**config.mk**
```make
export PLATFORM = ihp-sg13g2
export DESIGN_NAME = spi_master
export DESIGN_NICKNAME = d
export VERILOG_FILES = /design/src/rtl/spi_master.sv
export SDC_FILE = /design/constraint.sdc
export NUM_CORES = 1
export LEC_CHECK = 0
export ABC_AREA = 1
export BUFFER_PORTS_ARGS = -buffer_cell sg13g2_buf_1
export CAP_MARGIN = 25
export CORE_ASPECT_RATIO = 0.75
export CORE_MARGIN = 20
export CORE_UTILIZATION = 25
export CTS_CLUSTER_DIAMETER = 120
export DETAILED_ROUTE_END_ITERATION = 8
export PLACE_DENSITY = 0.48
export SYNTH_ARGS = -nofsm -noshare
export SYNTH_HDL_FRONTEND = slang
export SYNTH_SLANG_ARGS = --single-unit
```
**constraint.sdc**
```tcl
create_clock -name clk -period 2.2 [get_ports clk]
set_input_delay 0.22 -clock clk [delete_from_list [all_inputs] [get_ports clk]]
set_output_delay 0.22 -clock clk [all_outputs]
set_load 0.02 [all_outputs]
```
**src/rtl/spi_master.sv**
```systemverilog
// spi_master: SPI master controlled through a small register bus.
// The host writes a word to SPI_TX. The block frames it with ss, shifts it out
// LSB first on mosi, and captures the same number of bits from miso. It then
// raises ready and, if enabled, pulses interrupt for one clk.
// Optional feature macro: SPI_MASTER_CLKDIV_REG_EN. When it is defined, a
// run-time SPI_CLKDIV register replaces the CLK_DIV parameter as the sclk
// half-period.

`ifndef SPI_DATA_W
`define SPI_DATA_W 32
`endif
`ifndef SPI_ADDR_W
`define SPI_ADDR_W 3
`endif
`ifndef SPI_TX
`define SPI_TX 0
`endif
`ifndef SPI_RX
`define SPI_RX 1
`endif
`ifndef SPI_READY
`define SPI_READY 2
`endif
`ifndef SPI_INTRRPT_EN
`define SPI_INTRRPT_EN 3
`endif
`ifndef SPI_CLKDIV
`define SPI_CLKDIV 4
`endif

module spi_master #(
  parameter int DATA_W  = `SPI_DATA_W,
  parameter int CLK_DIV = 4
) (
  input  logic                   clk,
  input  logic                   rst,
  output logic                   sclk,
  output logic                   ss,
  output logic                   mosi,
  input  logic                   miso,
  input  logic [DATA_W-1:0]      data_in,
  output logic [DATA_W-1:0]      data_out,
  input  logic [`SPI_ADDR_W-1:0] address,
  input  logic                   we,
  input  logic                   sel,
  output logic                   interrupt
);

  localparam logic [2:0] S_IDLE    = 3'd0;
  localparam logic [2:0] S_PRELOAD = 3'd1;
  localparam logic [2:0] S_SETUP   = 3'd2;
  localparam logic [2:0] S_SHIFT   = 3'd3;
  localparam logic [2:0] S_HOLD    = 3'd4;

  localparam int CNT_W = (DATA_W > 1) ? $clog2(DATA_W) : 1;
  localparam logic [CNT_W-1:0] LAST_BIT = CNT_W'(DATA_W - 1);

  localparam logic [`SPI_ADDR_W-1:0] A_TX     = `SPI_ADDR_W'(`SPI_TX);
  localparam logic [`SPI_ADDR_W-1:0] A_RX     = `SPI_ADDR_W'(`SPI_RX);
  localparam logic [`SPI_ADDR_W-1:0] A_READY  = `SPI_ADDR_W'(`SPI_READY);
  localparam logic [`SPI_ADDR_W-1:0] A_IE     = `SPI_ADDR_W'(`SPI_INTRRPT_EN);

`ifdef SPI_MASTER_CLKDIV_REG_EN
  localparam logic [`SPI_ADDR_W-1:0] A_CLKDIV = `SPI_ADDR_W'(`SPI_CLKDIV);
  localparam int DIV_W = 16;
  logic [15:0]      r_clkdiv;
  logic [DIV_W-1:0] w_h_m1;
  // The stored divider is never 0, so H-1 cannot underflow.
  assign w_h_m1 = r_clkdiv - 16'd1;
`else
  localparam int DIV_W = (CLK_DIV > 1) ? $clog2(CLK_DIV) : 1;
  logic [DIV_W-1:0] w_h_m1;
  assign w_h_m1 = DIV_W'(CLK_DIV - 1);
`endif

  logic [2:0]        r_state;
  logic [DIV_W-1:0]  r_div;
  logic              r_phase;     // 0 = sclk high half, 1 = sclk low half
  logic [CNT_W-1:0]  r_bit;
  logic              r_start;     // accepted TX write waiting to enter PRELOAD
  logic              r_busy;
  logic              r_ready;
  logic              r_ie;
  logic              r_irq;
  logic              r_sclk;
  logic              r_ss;
  logic              r_mosi;
  logic [DATA_W-1:0] r_tx;
  logic [DATA_W-1:0] r_rx_sh;
  logic [DATA_W-1:0] r_rx;

  logic              w_div_end;
  logic              w_tx_acc;
  logic              w_rx_rd;
  logic              w_sample;
  logic              w_fall;
  logic              w_done;
  logic [DATA_W-1:0] w_tx_next;

  assign w_div_end = (r_div == w_h_m1);
  // A transfer is pending from the accepting edge onwards, which closes the
  // window before busy becomes visible.
  assign w_tx_acc  = sel & we & (address == A_TX) & ~r_busy & ~r_start;
  assign w_rx_rd   = sel & ~we & (address == A_RX);
  // Rising sclk edges: the end of SETUP, and the end of every low half in SHIFT
  // except the last one.
  assign w_sample  = w_div_end & ((r_state == S_SETUP) |
                     ((r_state == S_SHIFT) & r_phase & (r_bit != LAST_BIT)));
  assign w_fall    = w_div_end & (r_state == S_SHIFT) & ~r_phase;
  assign w_done    = w_div_end & (r_state == S_HOLD);
  assign w_tx_next = r_tx >> 1;

  assign sclk      = r_sclk;
  assign ss        = r_ss;
  assign mosi      = r_mosi;
  assign interrupt = r_irq;

  // Transfer sequencer, bus control flags and registered SPI pins.
  always_ff @(posedge clk or negedge rst) begin
    if (!rst) begin
      r_state <= S_IDLE;
      r_div   <= '0;
      r_phase <= 1'b0;
      r_bit   <= '0;
      r_start <= 1'b0;
      r_busy  <= 1'b0;
      r_ready <= 1'b0;
      r_ie    <= 1'b0;
      r_irq   <= 1'b0;
      r_sclk  <= 1'b0;
      r_ss    <= 1'b1;
      r_mosi  <= 1'b0;
    end else begin
      r_irq <= 1'b0;
      if (w_rx_rd) r_ready <= 1'b0;
      if (sel & we & (address == A_IE)) r_ie <= data_in[0];
      if (w_tx_acc) begin
        r_start <= 1'b1;
        r_ready <= 1'b0;
      end
      if (r_state != S_IDLE) r_div <= w_div_end ? '0 : r_div + 1'b1;
      case (r_state)
        S_IDLE: begin
          r_div <= '0;
          if (r_start) begin
            r_start <= 1'b0;
            r_state <= S_PRELOAD;
            r_busy  <= 1'b1;
            r_sclk  <= 1'b1;
            r_phase <= 1'b0;
            r_mosi  <= r_tx[0];
          end
        end
        S_PRELOAD: begin
          if (w_div_end) begin
            if (!r_phase) begin
              r_sclk  <= 1'b0;
              r_phase <= 1'b1;
            end else begin
              r_state <= S_SETUP;
              r_ss    <= 1'b0;
              r_phase <= 1'b0;
            end
          end
        end
        S_SETUP: begin
          if (w_div_end) begin
            r_state <= S_SHIFT;
            r_sclk  <= 1'b1;
            r_phase <= 1'b0;
            r_bit   <= '0;
          end
        end
        S_SHIFT: begin
          if (w_div_end) begin
            if (!r_phase) begin
              r_sclk  <= 1'b0;
              r_phase <= 1'b1;
              r_mosi  <= w_tx_next[0];
            end else if (r_bit == LAST_BIT) begin
              r_state <= S_HOLD;
              r_phase <= 1'b0;
            end else begin
              r_bit   <= r_bit + 1'b1;
              r_sclk  <= 1'b1;
              r_phase <= 1'b0;
            end
          end
        end
        S_HOLD: begin
          // The ready set here is written after the RX-read clear above, so it wins.
          if (w_div_end) begin
            r_state <= S_IDLE;
            r_ss    <= 1'b1;
            r_busy  <= 1'b0;
            r_ready <= 1'b1;
            r_irq   <= r_ie;
          end
        end
        default: r_state <= S_IDLE;
      endcase
    end
  end

  // Data shift registers. They carry no reset, so a reset leaves the last rx word readable.
  always_ff @(posedge clk) begin
    if (w_tx_acc)      r_tx <= data_in;
    else if (w_fall)   r_tx <= w_tx_next;
    if (w_sample)      r_rx_sh <= {miso, r_rx_sh[DATA_W-1:1]};
    if (w_done)        r_rx <= r_rx_sh;
  end

`ifdef SPI_MASTER_CLKDIV_REG_EN
  // Run-time half-period. It is frozen while a transfer is pending or running.
  always_ff @(posedge clk or negedge rst) begin
    if (!rst) begin
      r_clkdiv <= 16'(CLK_DIV);
    end else if (sel & we & (address == A_CLKDIV) & ~r_busy & ~r_start) begin
      r_clkdiv <= (data_in[15:0] == 16'd0) ? 16'd1 : data_in[15:0];
    end
  end
`endif

  // Register read mux. Unmapped addresses read as zero.
  always_comb begin
    data_out = '0;
    case (address)
      A_RX:     data_out = r_rx;
      A_READY:  data_out[1:0] = {r_busy, r_ready};
`ifdef SPI_MASTER_CLKDIV_REG_EN
      A_CLKDIV: data_out = DATA_W'(r_clkdiv);
`endif
      default:  data_out = '0;
    endcase
  end

endmodule

```
== Word-level counts from Yosys, hierarchy flattened ==
Cells that the tools add are included.

* Register bits: 115
* Input bits: 40
* Output and inout bits: 36
* Word-level logic and storage cells: 128

* Add/subtract/negate cells: 2
* Equality and inequality tests: 23
* Mux-type cells: 51
* Bitwise operators: 18
* Reduce and logical (&&, ||, !) cells: 19

{| class="wikitable"
|+ Operators by type and width
! cell !! number
|-
| $mux W32 || 2
|-
| $mux W30 || 1
|-
| $mux W1 || 25
|-
| $mux W3 || 8
|-
| $mux W5 || 4
|-
| $ne A2 B2 Y1 const B || 10
|-
| $pmux W3 S5 || 1
|-
| $and A1 B1 Y1 || 13
|-
| $eq A3 B2 Y1 const B || 4
|-
| $reduce_and A4 Y1 || 3
|-
| $reduce_bool A2 Y1 || 6
|-
| $pmux W5 S2 || 1
|-
| $reduce_and A8 Y1 || 1
|-
| $reduce_and A7 Y1 || 1
|-
| $eq A3 B1 Y1 const B || 2
|-
| $logic_not A3 Y1 || 2
|-
| $mux W2 || 3
|-
| $pmux W1 S2 || 3
|-
| $reduce_bool A3 Y1 || 2
|-
| $add A5 B1 Y5 const B || 1
|-
| $eq A5 B5 Y1 const B || 1
|-
| $ne A5 B5 Y1 const B || 1
|-
| $reduce_and A5 Y1 || 1
|-
| $ne A2 B1 Y1 const B || 2
|-
| other kinds (12) || 15
|}

== Longest topological paths before layout ==
Gate-level depths: netlist of the first run.

* Depth in word-level cells: 7
* Gate-level depth with buffers: 12
* Depth with buffers taken out: 8

== Least setup slack after synthesis of the first run ==
OpenSTA, ideal clock, no wires.

* Kind: flip-flop to flip-flop
* From: register r_state[2]
* To: register r_bit[0]
* Library setup time: 0.119 ns
* Arrival: 0.939 ns
* Data required time: 2.081 ns
* Setup slack: 1.141 ns
* Cell stages (with the launch flop): 13
* Path buffers: 4
* Period minus slack after synthesis: 1.059 ns
* Cells stage by stage: dfrbpq_1 > buf_8 > inv_4 > nand3_1 > inv_2 > nand2_2 > nand2_1 > buf_8 > nand2_2 > buf_8 > buf_8 > nand2_1 > nand2_1

* Longest elaborated chain between the ends: 3
* Elaborated cells between the ends (all ways): 9
* Those cells by class: eq/ne: 6; mux: 1; reduce/logical: 2

{| class="wikitable"
|+ Ends and longest elaborated chain
! element !! line !! RTL
|-
| start, declared || 76 || <nowiki>logic [2:0] r_state;</nowiki>
|-
| start signal, assigned || 121 || <nowiki>r_state <= S_IDLE;</nowiki>
|-
| start signal, assigned || 147 || <nowiki>r_state <= S_PRELOAD;</nowiki>
|-
| start signal, assigned || 160 || <nowiki>r_state <= S_SETUP;</nowiki>
|-
| $eq A3 B2 Y1 || 142 || <nowiki>case (r_state)</nowiki>
|-
| $ne A2 B2 Y1 (no source line) or $reduce_bool A2 Y1 (tied branches) || -- ||
|-
| $reduce_and A5 Y1 (no source line) || -- ||
|-
| end signal, assigned || 184 || <nowiki>r_bit <= r_bit + 1'b1;</nowiki>
|-
| end, declared || 79 || <nowiki>logic [CNT_W-1:0] r_bit;</nowiki>
|}

Parallel ways exist; a longest one is shown, timed or not.
A chain may end at the register's enable or synchronous reset.

== Final worst setup path of the first run ==
* From: register r_state[1]
* To: register r_rx_sh[20]

* Longest elaborated chain between the ends: 5
* Elaborated cells between the ends (all ways): 6
* Those cells by class: eq/ne: 2; bitwise: 4

{| class="wikitable"
|+ Ends and longest elaborated chain
! element !! line !! RTL
|-
| $eq A3 B2 Y1 || 108 || <nowiki>((r_state == S_SHIFT) & r_phase & (r_bit != LAST_BIT)));</nowiki>
|-
| $and A1 B1 Y1 (2 in series) || 108 ||
|-
| $or A1 B1 Y1 * || 107 || <nowiki>assign w_sample = w_div_end & ((r_state == S_SETUP) |</nowiki>
|-
| $and A1 B1 Y1 * || 107 ||
|-
| end signal, assigned || 209 || <nowiki>if (w_sample) r_rx_sh <= {miso, r_rx_sh[DATA_W-1:1]};</nowiki>
|-
| end, declared || 89 || <nowiki>logic [DATA_W-1:0] r_rx_sh;</nowiki>
|}

Mark *: on every way between the ends. The rest lies on a longest branch, timed or not.

==> key figures, run 1 <==
Yosys
  • Compound-Gate Fraction of Synth Area: 1.61%
  • Unique cell type count in the Yosys netlist: 24
  • Synthesized instance count: 578
  • Simple-Gate Fraction of Synth Area: 29.8%
  • Mux cell area share after synthesis: 5.68%
  • Synthesized flop and latch total: 115
  • Yosys warns: 1
  • Largest area contributor in the netlist: dfrbpq_1
  • Largest family of logic cells by synthesized area: simple AND/OR/NAND/NOR gates
  • XOR/XNOR Fraction of Synth Area: 0%
  • Seq/Total Area, Yosys: 56.9%
  • Leading post-synthesis cells by cell area: dfrbpq_1 57%, nand2_1 13%, nand3_1 7.9%, mux2_1 5.7%, nor2b_1 3.1%
  • Synthesized cell area: 9900 um2
  • Syn Area/Cell: 17.1 um2
  • Synth top area share: 56.9%

Timing
  • Setup WS post-layout: 0.687 ns
  • Slew headroom: 83.2%
  • Final slew viol count: 0
  • Maximum clock rate: 661 MHz
  • Period utilization: 68.8%
  • Setup-failing EPs final: 0
  • Min cycle time layout: 1.51 ns
  • Hold slack final: 0.0369 ns
  • Final Hold Vio Count: 0
  • Setup_tns: 0 ns
  • RSZ-0062 raised after global routing: no
  • Max-fanout violation count: 1
  • Setup Skew: 0.0143 ns
  • Slew @ Worst Pin: 0.420 ns

Drt
  • DRC: 0
  • Drt pass-1 iters: 4
  • DRT Wirelength: 17500 um
  • Via count: 4084
  • Wire per inst: 21.3 um
  • Avg Vias per Cell: 4.97
  • Final ANT Viol Nets: 0
  • DR iter-0 viols: 67

Clock network
  • Post-cts sizing count: 0
  • # Post-CTS Setup Buffers: 0
  • Htree depth: 5
  • CTS root buf: buf_8
  • CTS Hold Bufs: 0
  • Clock transition at path regs: 0.02 ns
  • CTS tree: built
  • Worst-Skew Late Latency: 0.37 ns
  • CTS Buf Count: 49
  • Sink Count: 115
  • Clock Path Buffers: 3

Die
  • Row count: 44
  • Die area: 57300 um2
  • Chip width: 270 um
  • IO Pins: 76
  • CORE AREA: 38200 um2
  • Initial Utilization: 26.0%
  • Die Ht: 212 um
  • TAP cells: 0

Critical path
  • Worst-path cell chain: nand3_1 > inv_2 > nand2_2 > nand2_1 > buf_1 > buf_1 > nand3_1 > nand2_1
  • Critical path class: reg -> reg
  • R2r setup slk: 0.69 ns
  • First element of the critical path: r_state[1]$_DFFE_PN0P_
  • Worst Path Required: 2.45 ns
  • CP arrival: 1.76 ns
  • Critical Path Fanout Max: 8
  • Slowest-stage cell, CP: nand3_1
  • Worst-case reg-to-reg path depth: 8
  • Reg2reg end: r_rx_sh[20]$_DFFE_PP_
  • Startpoint Class: flop
  • Critical Path Sink Type: flop
  • Crit path largest cell delay: 0.31 ns
  • Reg2Reg Launch Point: r_state[1]$_DFFE_PN0P_

Pwr
  • Internal power: 5020 uW
  • Peak VDD IR: 4910 uV
  • Switching power: 882 uW
  • Gate power share: 1.1%
  • Clock power frac: 50.9%
  • Sequential share of power: 48.1%
  • P per Cell Area: 468 nW/um2
  • P_leak: 1.65 uW
  • Switching Share: 14.9%

Placement
  • DP HPWL: 13300 um
  • Inst Count DP: 760
  • Final Wtd Congestion: 0.505
  • Port Buffers: 75
  • DP Worst Slack: 0.609 ns
  • Dpl cell area: 11000 um2

Layout
  • Number of fill cells: 2539
  • Final Instance Area: 12600 um2
  • Layout Cells excl Fill: 822
  • Layout Nets: 851
  • Total area of sequential cells: 5630 um2
  • Layout cell share with drive strength beyond 1: 10.3%
  • Area occupied by multi-input gates: 3670 um2
  • Area grow syn2layout: 27.4%
  • Antenna Cells: 0

Hold path
  • Hold path startpoint: miso
  • Hold Path Cell Cnt: 3
  • Hold WC Path Type: in -> reg
  • Hold worst-path end: r_rx_sh[31]$_DFFE_PP_

GRT
  • Vias in the first global route: 4633
  • GRT Residual Overflow: 0
  • Pin count of the biggest net entering global routing: 17
  • First-pass GRT wire length: 28300 um
  • Antenna violations before repair: 0
  • Gr usage total: 4.28%

Outcome
  • Outcome: finished, violations left
  • Failing checks: max-fanout violations

Flow run
  • MaxCap Viol Count: 0
power by group through the flow:
stage | sequential, uW | clock, uW | combinational, uW
final | 2840 | 3000 | 63.2
after global routing | 2840 | 3180 | 74.3
after global placement | 2860 | 0 | 62.3
after CTS | 2840 | 3060 | 62.7
after detailed placement | 2860 | 0 | 62.8
after floorplan | 2860 | 0 | 32.5
cells by family (layout without fill, tap and decap cells):
kind of cell           Yosys count  in the layout
DFF                            115            115
buffers and inverters           56            205
muxes                           31             31
other                            1             96
AOI/OAI and AO/OA               17             17
and+or+nand+nor                358            358
worst max path at each step:
stage                            end  slack, ns  cells past startpoint
4_1_cts        r_rx_sh[20]$_DFFE_PP_       0.67                      8
3_3_place_gp       r_tx[7]$_DFFE_PP_       0.60                      8
3_5_place_dp      r_tx[12]$_DFFE_PP_       0.61                      8
2_1_floorplan   r_bit[0]$_DFFE_PN0P_       1.14                     12
6_report       r_rx_sh[20]$_DFFE_PP_       0.69                      8
5_1_grt           r_tx[22]$_DFFE_PP_       0.50                      8
metrics by stage:
step / utilization (%) / total power, uW
after global routing: 33.1 / 6090
after detailed placement: 28.9 / 2920
after global placement: 28.9 / 2920
after CTS: 33.1 / 5960
after floorplan: - / 2890
final: 33.1 / 5910
worst max-delay path, delay by kind of cell (launching register included):
kind,cells,cell delay [ns]
flip-flops,1,0.25
AND/OR/NAND/NOR,5,0.70
buffers and inverters,3,0.45
synth_stat cells, drive strengths merged:
cell and count:
a21oi 8, buf 33, dfrbpq 115, inv 23
mux2 31, nand2 198, nand2b 3, nand3 86
nand3b 2, nand4 2, nor2 25, nor2b 35
nor3 7, o21ai 9, tiehi 1
sequential cells by signal (all words and copies together) (netlist names), 2 cells and up:
register / count
r_bit: 5
r_div: 2
r_rx: 32
r_rx_sh: 32
r_state: 3
r_tx: 32
per-layer routing:
layer	global-route usage, %	up-vias	wire (um)
Metal4	0	0	78
Metal5	0	-	0
Metal2	8.91	1724	8270
Metal1	-	2338	-
Metal3	8.23	22	9140
layout make-up:
| class | instances | share of cell area [%] |
|---|---|---|
| Clock buffer | 49 | 11.9 |
| Multi-Input combinational cell | 406 | 29.1 |
| Timing Repair Buffer | 120 | 7.12 |
| Tie cell | 96 | 5.52 |
| Inverter | 23 | 1.08 |
| Sequential cell | 115 | 44.7 |
| Clock inverter | 13 | 0.561 |
cell usage in the layout (no fill, tap or decap), drive strengths merged:
cell type and instances:
nand2 198, buf 169, dfrbpq 115, tiehi 96, nand3 86, inv 36, nor2b 35, mux2 31
nor2 25, o21ai 9, a21oi 8, nor3 7, nand2b 3, nand3b 2, nand4 2
Note: power is estimated with default switching activity, not from simulation.
==> inputs of run 2 (changes only) <==
--- a/config.mk
+++ b/config.mk
@@ -5,7 +5,7 @@
 export SDC_FILE = /design/constraint.sdc
 export NUM_CORES = 1
 export LEC_CHECK = 0
-export ABC_AREA = 1
+export ABC_AREA = 0
 export BUFFER_PORTS_ARGS = -buffer_cell sg13g2_buf_1
 export CAP_MARGIN = 25
 export CORE_ASPECT_RATIO = 0.75
@@ -13,7 +13,7 @@
 export CORE_UTILIZATION = 25
 export CTS_CLUSTER_DIAMETER = 120
 export DETAILED_ROUTE_END_ITERATION = 8
-export PLACE_DENSITY = 0.48
+export PLACE_DENSITY = 0.5
 export SYNTH_ARGS = -nofsm -noshare
 export SYNTH_HDL_FRONTEND = slang
 export SYNTH_SLANG_ARGS = --single-unit
==> constraint.sdc (replaced) <==
create_clock -name clk -period 1.2 [get_ports clk]
set_input_delay 0.12 -clock clk [delete_from_list [all_inputs] [get_ports clk]]
set_output_delay 0.12 -clock clk [all_outputs]
set_load 0.02 [all_outputs]
==> run 2 against run 1 <==
  * The flow still finishes with violations (max-fanout violations)
  * Hold slack lost 0.0034 ns
  * Wire length shrank 0.54%
  * Clock skew shrank 0.0076 ns
  * Core utilization grew 2.2 points
  * Final cell count shrank 14%
  * Sequential cell count is the same
  * Sequential share of layout area shrank 2.3 points
  * Global-route usage is essentially flat
  * Largest cell class unchanged
  * Largest power group unchanged
==> key figures, run 2 <==
Outcome
  • Outcome: finished, violations left
  • Failing checks: max-fanout violations

Clock network
  • Sink Count: 115
  • CTS tree: built
  • Worst-Skew Late Latency: 0.37 ns
  • Clock transition at path regs: 0.02 ns
  • CTS Buf Count: 49
  • Clock Path Buffers: 3
  • Htree depth: 5
  • CTS root buf: buf_8

Timing
  • Slew headroom: 90.4%
  • Max-fanout violation count: 1
  • RSZ-0062 raised after global routing: no
  • Period utilization: 93.9%
  • Maximum clock rate: 887 MHz
  • Slew @ Worst Pin: 0.242 ns
  • Setup WS post-layout: 0.0730 ns
  • Final Hold Vio Count: 0
  • Setup_tns: 0 ns
  • Setup-failing EPs final: 0
  • Final slew viol count: 0
  • Min cycle time layout: 1.13 ns
  • Setup Skew: 0.00670 ns

Hold path
  • Hold path startpoint: data_in[0]
  • Hold WC Path Type: in -> reg

Placement
  • Final Wtd Congestion: 0.506
  • Inst Count DP: 612
  • Port Buffers: 75
  • DP Worst Slack: 0.00245 ns
  • DP HPWL: 12900 um

Critical path
  • Critical Path Sink Type: flop
  • Startpoint Class: flop
  • Critical Path Fanout Max: 7
  • CP arrival: 1.37 ns
  • Critical path class: reg -> reg
  • Reg2Reg Launch Point: r_phase$_DFFE_PN0P_
  • First element of the critical path: r_phase$_DFFE_PN0P_
  • Worst Path Required: 1.45 ns

Yosys
  • Seq/Total Area, Yosys: 58.2%
  • Unique cell type count in the Yosys netlist: 31
  • Leading post-synthesis cells by cell area: dfrbpq_1 58%, mux2_1 24%, and2_1 3.1%, buf_8 1.7%, o21ai_1 1.5%
  • Synthesized flop and latch total: 115
  • Largest area contributor in the netlist: dfrbpq_1
  • Synthesized instance count: 418
  • Most used standard cell by instance count after synthesis: mux2_1
  • Synth top area share: 58.2%
  • Synthesized cell area: 9690 um2
  • Most instantiated cells after synthesis: 130 x mux2_1, 115 x dfrbpq_1, 33 x and2_1, 16 x o21ai_1
  • Most used DFF post-synth: dfrbpq_1
  • Syn Area/Cell: 23.2 um2
  • Yosys warns: 1

GRT
  • First-pass GRT wire length: 27500 um
  • Antenna violations before repair: 0
  • Gr usage total: 4.27%
  • Pin count of the biggest net entering global routing: 17
  • GRT Residual Overflow: 0
  • Vias in the first global route: 3973

Layout
  • Commonest non-fill, non-tap cell in the layout: mux2_1
  • Layout cell share with drive strength beyond 1: 11.6%
  • Area occupied by multi-input gates: 3610 um2
  • Core Util, Final: 35.2%
  • Most frequent cells in the layout: 130 x mux2_1, 114 x dfrbpq_1, 103 x buf_1, 96 x tiehi, 45 x buf_8
  • Layout Nets: 738
  • Area grow syn2layout: 37.3%
  • Total area of sequential cells: 5640 um2
  • Top flop regs: r_rx (32), r_rx_sh (32), r_tx (32)
  • Number of fill cells: 2369
  • Antenna Cells: 0
  • Layout Cells excl Fill: 709

Drt
  • Wire per inst: 24.5 um
  • Drt pass-1 iters: 4
  • Avg Vias per Cell: 5.15
  • Final ANT Viol Nets: 0
  • Via count: 3652
  • DR iter-0 viols: 140
  • DRC: 0
  • DRT Wirelength: 17400 um

Die
  • Die Ht: 210 um
  • IO Pins: 76
  • Chip width: 267 um
  • Initial Utilization: 25.7%
  • TAP cells: 0
  • Die area: 56300 um2
  • Row count: 44
  • CORE AREA: 37800 um2

Pwr
  • P per Cell Area: 821 nW/um2
  • Peak VDD IR: 12000 uV
  • P_leak: 1.63 uW

Flow run
  • MaxCap Viol Count: 0
## run 2: cell count changes in the layout (fill, tap and decap cells not counted), moves of 23 or more
cell	change
nand2_1	-163
mux2_1	+99
nand3_1	-74
and2_1	+33
dlygate4sd3_1	+33
nor2b_1	-30
nand2_2	-23
## run 2: cell families (layout without fill, tap and decap cells)
logic type / Yosys count / count (layout) / share of synthesized area (%)
compound gates: 32 / 32 / 3.43
xor+xnor: 1 / 1 / 0.150
buf+inv: 41 / 237 / 4.68
flops: 115 / 115 / 58.2
mux: 130 / 130 / 24.3
other cells: 1 / 96 / 0.0749
simple gates: 98 / 98 / 9.16
## run 2: power by group
part           internal (uW)  switching (uW)
clock                   3970            1560
combinational            102            84.7
sequential              5190            9.48
total                   9270            1650
## run 2: stage by stage
step / power, uW / instance area [um2] / hold slack [ns]
floorplan: 5300 / 10400 / 0.217
global placement: 5350 / 11100 / 0.264
detailed placement: 5360 / 11100 / 0.268
CTS: 11000 / 13300 / 0.00427
global route: 11300 / 13300 / 0.00250
finish: 10900 / 13300 / 0.0335
## run 2: area by class of cell
type,count,area share [%]
Inverter,13,0.532
Timing Repair Buffer,162,12.8
Clock inverter,13,0.532
Clock buffer,49,11.3
Multi-Input combinational cell,261,27.2
Tie cell,96,5.24
Sequential cell,115,42.4
## run 2: metal layers
layer / part of all wire [%] / global-route usage (%) / wire, um / vias up
Metal2: 57 / 10.8 / 9890 / 1576
Metal4: 1.4 / 0 / 247 / 0
Metal5: 0 / 0 / 0 / -
Metal3: 42 / 6.68 / 7260 / 45
Metal1: - / - / - / 2031
## run 2: worst paths after layout
| path | endpoint | slack [ns] | depth (start not counted) |
|---|---|---|---|
| setup / recovery | r_tx[1]$_DFFE_PP_ | 0.07 | 6 |
| hold reg to reg | interrupt$_DFF_PN0_ | 0.28 | 1 |
| hold / removal | r_tx[0]$_DFFE_PP_ | 0.03 | 2 |
| min in group asynchronous | mosi$_DFFE_PN0P_ | 0.39 | 2 |
| setup reg to reg | r_tx[1]$_DFFE_PP_ | 0.07 | 6 |
| max in group asynchronous | r_bit[2]$_DFFE_PN0P_ | 0.50 | 3 |
## run 2: timing repair
action,CTS,global route
resized for setup,0,6
pin swaps,1,2
hold endpoints to repair,33,0
hold buffers,33,0
setup endpoints to repair,1,61
setup buffers,1,1
## run 2: worst max-delay path, cell delays in order, from the launching register on
cell and delay [ns]:
dfrbpq_1 0.17, buf_1 0.15, nor3_2 0.15, buf_8 0.12
buf_2 0.13, mux2_1 0.19, mux2_1 0.11
==> inputs of run 3 (changes only) <==
--- a/config.mk
+++ b/config.mk
@@ -13,7 +13,7 @@
 export CORE_UTILIZATION = 25
 export CTS_CLUSTER_DIAMETER = 120
 export DETAILED_ROUTE_END_ITERATION = 8
-export PLACE_DENSITY = 0.5
+export PLACE_DENSITY = 0.39
 export SYNTH_ARGS = -nofsm -noshare
 export SYNTH_HDL_FRONTEND = slang
 export SYNTH_SLANG_ARGS = --single-unit
==> constraint.sdc (replaced) <==
create_clock -name clk -period 1.4 [get_ports clk]
set_input_delay 0.14 -clock clk [delete_from_list [all_inputs] [get_ports clk]]
set_output_delay 0.14 -clock clk [all_outputs]
set_load 0.02 [all_outputs]
==> run 3 against run 2 <==
  * The run still ends with max-fanout violations unresolved
  * Register-to-register slack better by 0.06 ns
  * First-iteration DRC count is 36% lower
  * Clock power decreased by 14%
  * Global-route usage is 0.14 points lower
  * Via count fell by 2.9%
  * Count of clock-buffer cells in the layout unchanged
  * Combinational power decreased by 16%
  * Sequential power shrank 14%
  * Sequential cell count unchanged
  * Power fell by 14%
  * Largest cell class unchanged
  * Critical path type unchanged
  * Clock skew down 0.0031 ns
  * Sequential share of layout area is 0.74 points higher
  * Highest routed layer is now Metal5
==> key figures, run 3 (synthesized netlist as in run 2, its figures left out) <==
Placement
  • DP HPWL: 12700 um
  • DP Worst Slack: 0.0676 ns
  • Port Buffers: 75
  • Final Wtd Congestion: 0.499

Timing
  • Setup WS post-layout: 0.135 ns
  • Slew headroom: 88.2%
  • Min cycle time layout: 1.27 ns
  • Setup-failing EPs final: 0
  • Max-fanout violation count: 1
  • Final slew viol count: 0
  • RSZ-0062 raised after global routing: no
  • Slew @ Worst Pin: 0.295 ns
  • Setup_tns: 0 ns
  • Setup Skew: 0.00363 ns
  • Period utilization: 90.4%
  • Final Hold Vio Count: 0
  • Maximum clock rate: 790 MHz

Drt
  • DRC: 0
  • Final ANT Viol Nets: 0
  • Avg Vias per Cell: 5.07
  • Drt pass-1 iters: 4
  • Via count: 3545
  • Wire per inst: 24.5 um
  • Metal4 Routed Length: 75 um
  • DRT Wirelength: 17100 um
  • Wire length on Metal2: 9100 um
  • DR iter-0 viols: 90
  • DR WL Metal3: 7910 um

Outcome
  • Outcome: finished, violations left
  • Failing checks: max-fanout violations

Die
  • Row count: 44
  • Chip width: 267 um
  • TAP cells: 0
  • IO Pins: 76
  • Die area: 56300 um2
  • CORE AREA: 37800 um2
  • Initial Utilization: 25.7%
  • Die Ht: 210 um

Hold path
  • Hold worst-path end: r_tx[0]$_DFFE_PP_
  • Hold WC Path Type: in -> reg
  • Hold path startpoint: data_in[0]
  • Hold Path Cell Cnt: 2

Clock network
  • Worst-Skew Late Latency: 0.36 ns
  • Clock Path Buffers: 3
  • Clock transition at path regs: 0.02 ns
  • CTS root buf: buf_8
  • Sink Count: 115
  • CTS tree: built
  • Htree depth: 5
  • CTS Buf Count: 49
  • # Post-CTS Setup Buffers: 0

Critical path
  • Critical path class: reg -> reg
  • Critical Path Sink Type: flop
  • CP arrival: 1.51 ns
  • Critical Path Fanout Max: 8
  • Reg2Reg Launch Point: r_div[1]$_DFF_PN0_
  • Worst-case reg-to-reg path depth: 6
  • Startpoint Class: flop
  • Worst Path Required: 1.64 ns
  • Reg2reg end: r_tx[3]$_DFFE_PP_
  • R2r setup slk: 0.13 ns

Pwr
  • Peak VDD IR: 9640 uV
  • P_leak: 1.63 uW
  • P per Cell Area: 716 nW/um2

Flow run
  • MaxCap Viol Count: 0

GRT
  • Antenna violations before repair: 0
  • Gr usage total: 4.13%
  • GRT Residual Overflow: 0
  • Vias in the first global route: 3980
  • Pin count of the biggest net entering global routing: 17
  • First-pass GRT wire length: 26500 um

Layout
  • Most frequent cells in the layout: 130 x mux2_1, 115 x dfrbpq_1, 103 x buf_1, 96 x tiehi, 36 x buf_8
  • Area occupied by multi-input gates: 3610 um2
  • Layout cell share with drive strength beyond 1: 10.0%
  • Antenna Cells: 0
  • Core Util, Final: 34.6%
  • Number of fill cells: 2410
  • Commonest non-fill, non-tap cell in the layout: mux2_1
  • Top flop regs: r_rx (32), r_rx_sh (32), r_tx (32)
  • Total area of sequential cells: 5630 um2
  • Layout Nets: 728
  • Area grow syn2layout: 34.9%
-- run 3: worst max-delay path by stage --
stage	end	depth (start not counted)	from	slack (ns)
after CTS	r_rx[15]$_DFFE_PP_	5	r_div[1]$_DFF_PN0_	0.06
after detailed placement	r_rx[15]$_DFFE_PP_	5	r_div[1]$_DFF_PN0_	0.07
after global routing	data_out[23]	7	address[0]	0.05
final	r_tx[3]$_DFFE_PP_	6	r_div[1]$_DFF_PN0_	0.13
after floorplan	r_tx[0]$_DFFE_PP_	6	r_state[1]$_DFFE_PN0P_	0.19
after global placement	r_rx[15]$_DFFE_PP_	5	r_div[1]$_DFF_PN0_	0.07
-- run 3: critical path, stage by stage (launching register included) --
cell and delay (ns):
dfrbpq_1 0.23, nand2_2 0.18, nor3_2 0.14, buf_8 0.11, buf_1 0.16, mux2_1 0.20, mux2_1 0.11
-- run 3: layout make-up --
| type | instances | area share, % |
|---|---|---|
| tie cells | 96 | 5.33 |
| flip-flops and latches | 115 | 43.1 |
| clock inverters | 13 | 0.542 |
| multi-input cells | 261 | 27.6 |
| inverters | 13 | 0.542 |
| repair buffers | 152 | 11.4 |
| clock buffers | 49 | 11.5 |
-- run 3: repair_timing --
action | in CTS | in global routing
hold buffers | 32 | 0
hold endpoints to repair | 32 | 0
resized for setup | 0 | 4
setup endpoints to repair | 0 | 18
-- run 3: through the flow --
step	power (uW)	cell area (um2)	cells	hold slack [ns]
final	9350	13100	699	0.0268
after global routing	9630	13100	699	0.00146
after CTS	9430	13000	699	0.0124
after detailed placement	4590	11000	605	0.309
after global placement	4590	11000	605	0.307
after floorplan	4540	10400	513	0.237
-- run 3: where the power goes --
| group | switching [uW] | internal (uW) | total, uW |
|---|---|---|---|
| combinational | 71.0 | 85.7 | 157 |
| sequential | 7.97 | 4450 | 4460 |
| clock | 1330 | 3410 | 4740 |
| total | 1410 | 7940 | 9350 |
-- run 3: routing by layer --
layer	vias up	share of wire [%]	global-route usage [%]
Metal3	18	46	7.18
Metal5	-	0.088	0
Metal4	2	0.44	0
Metal1	2020	-	-
Metal2	1505	53	9.58
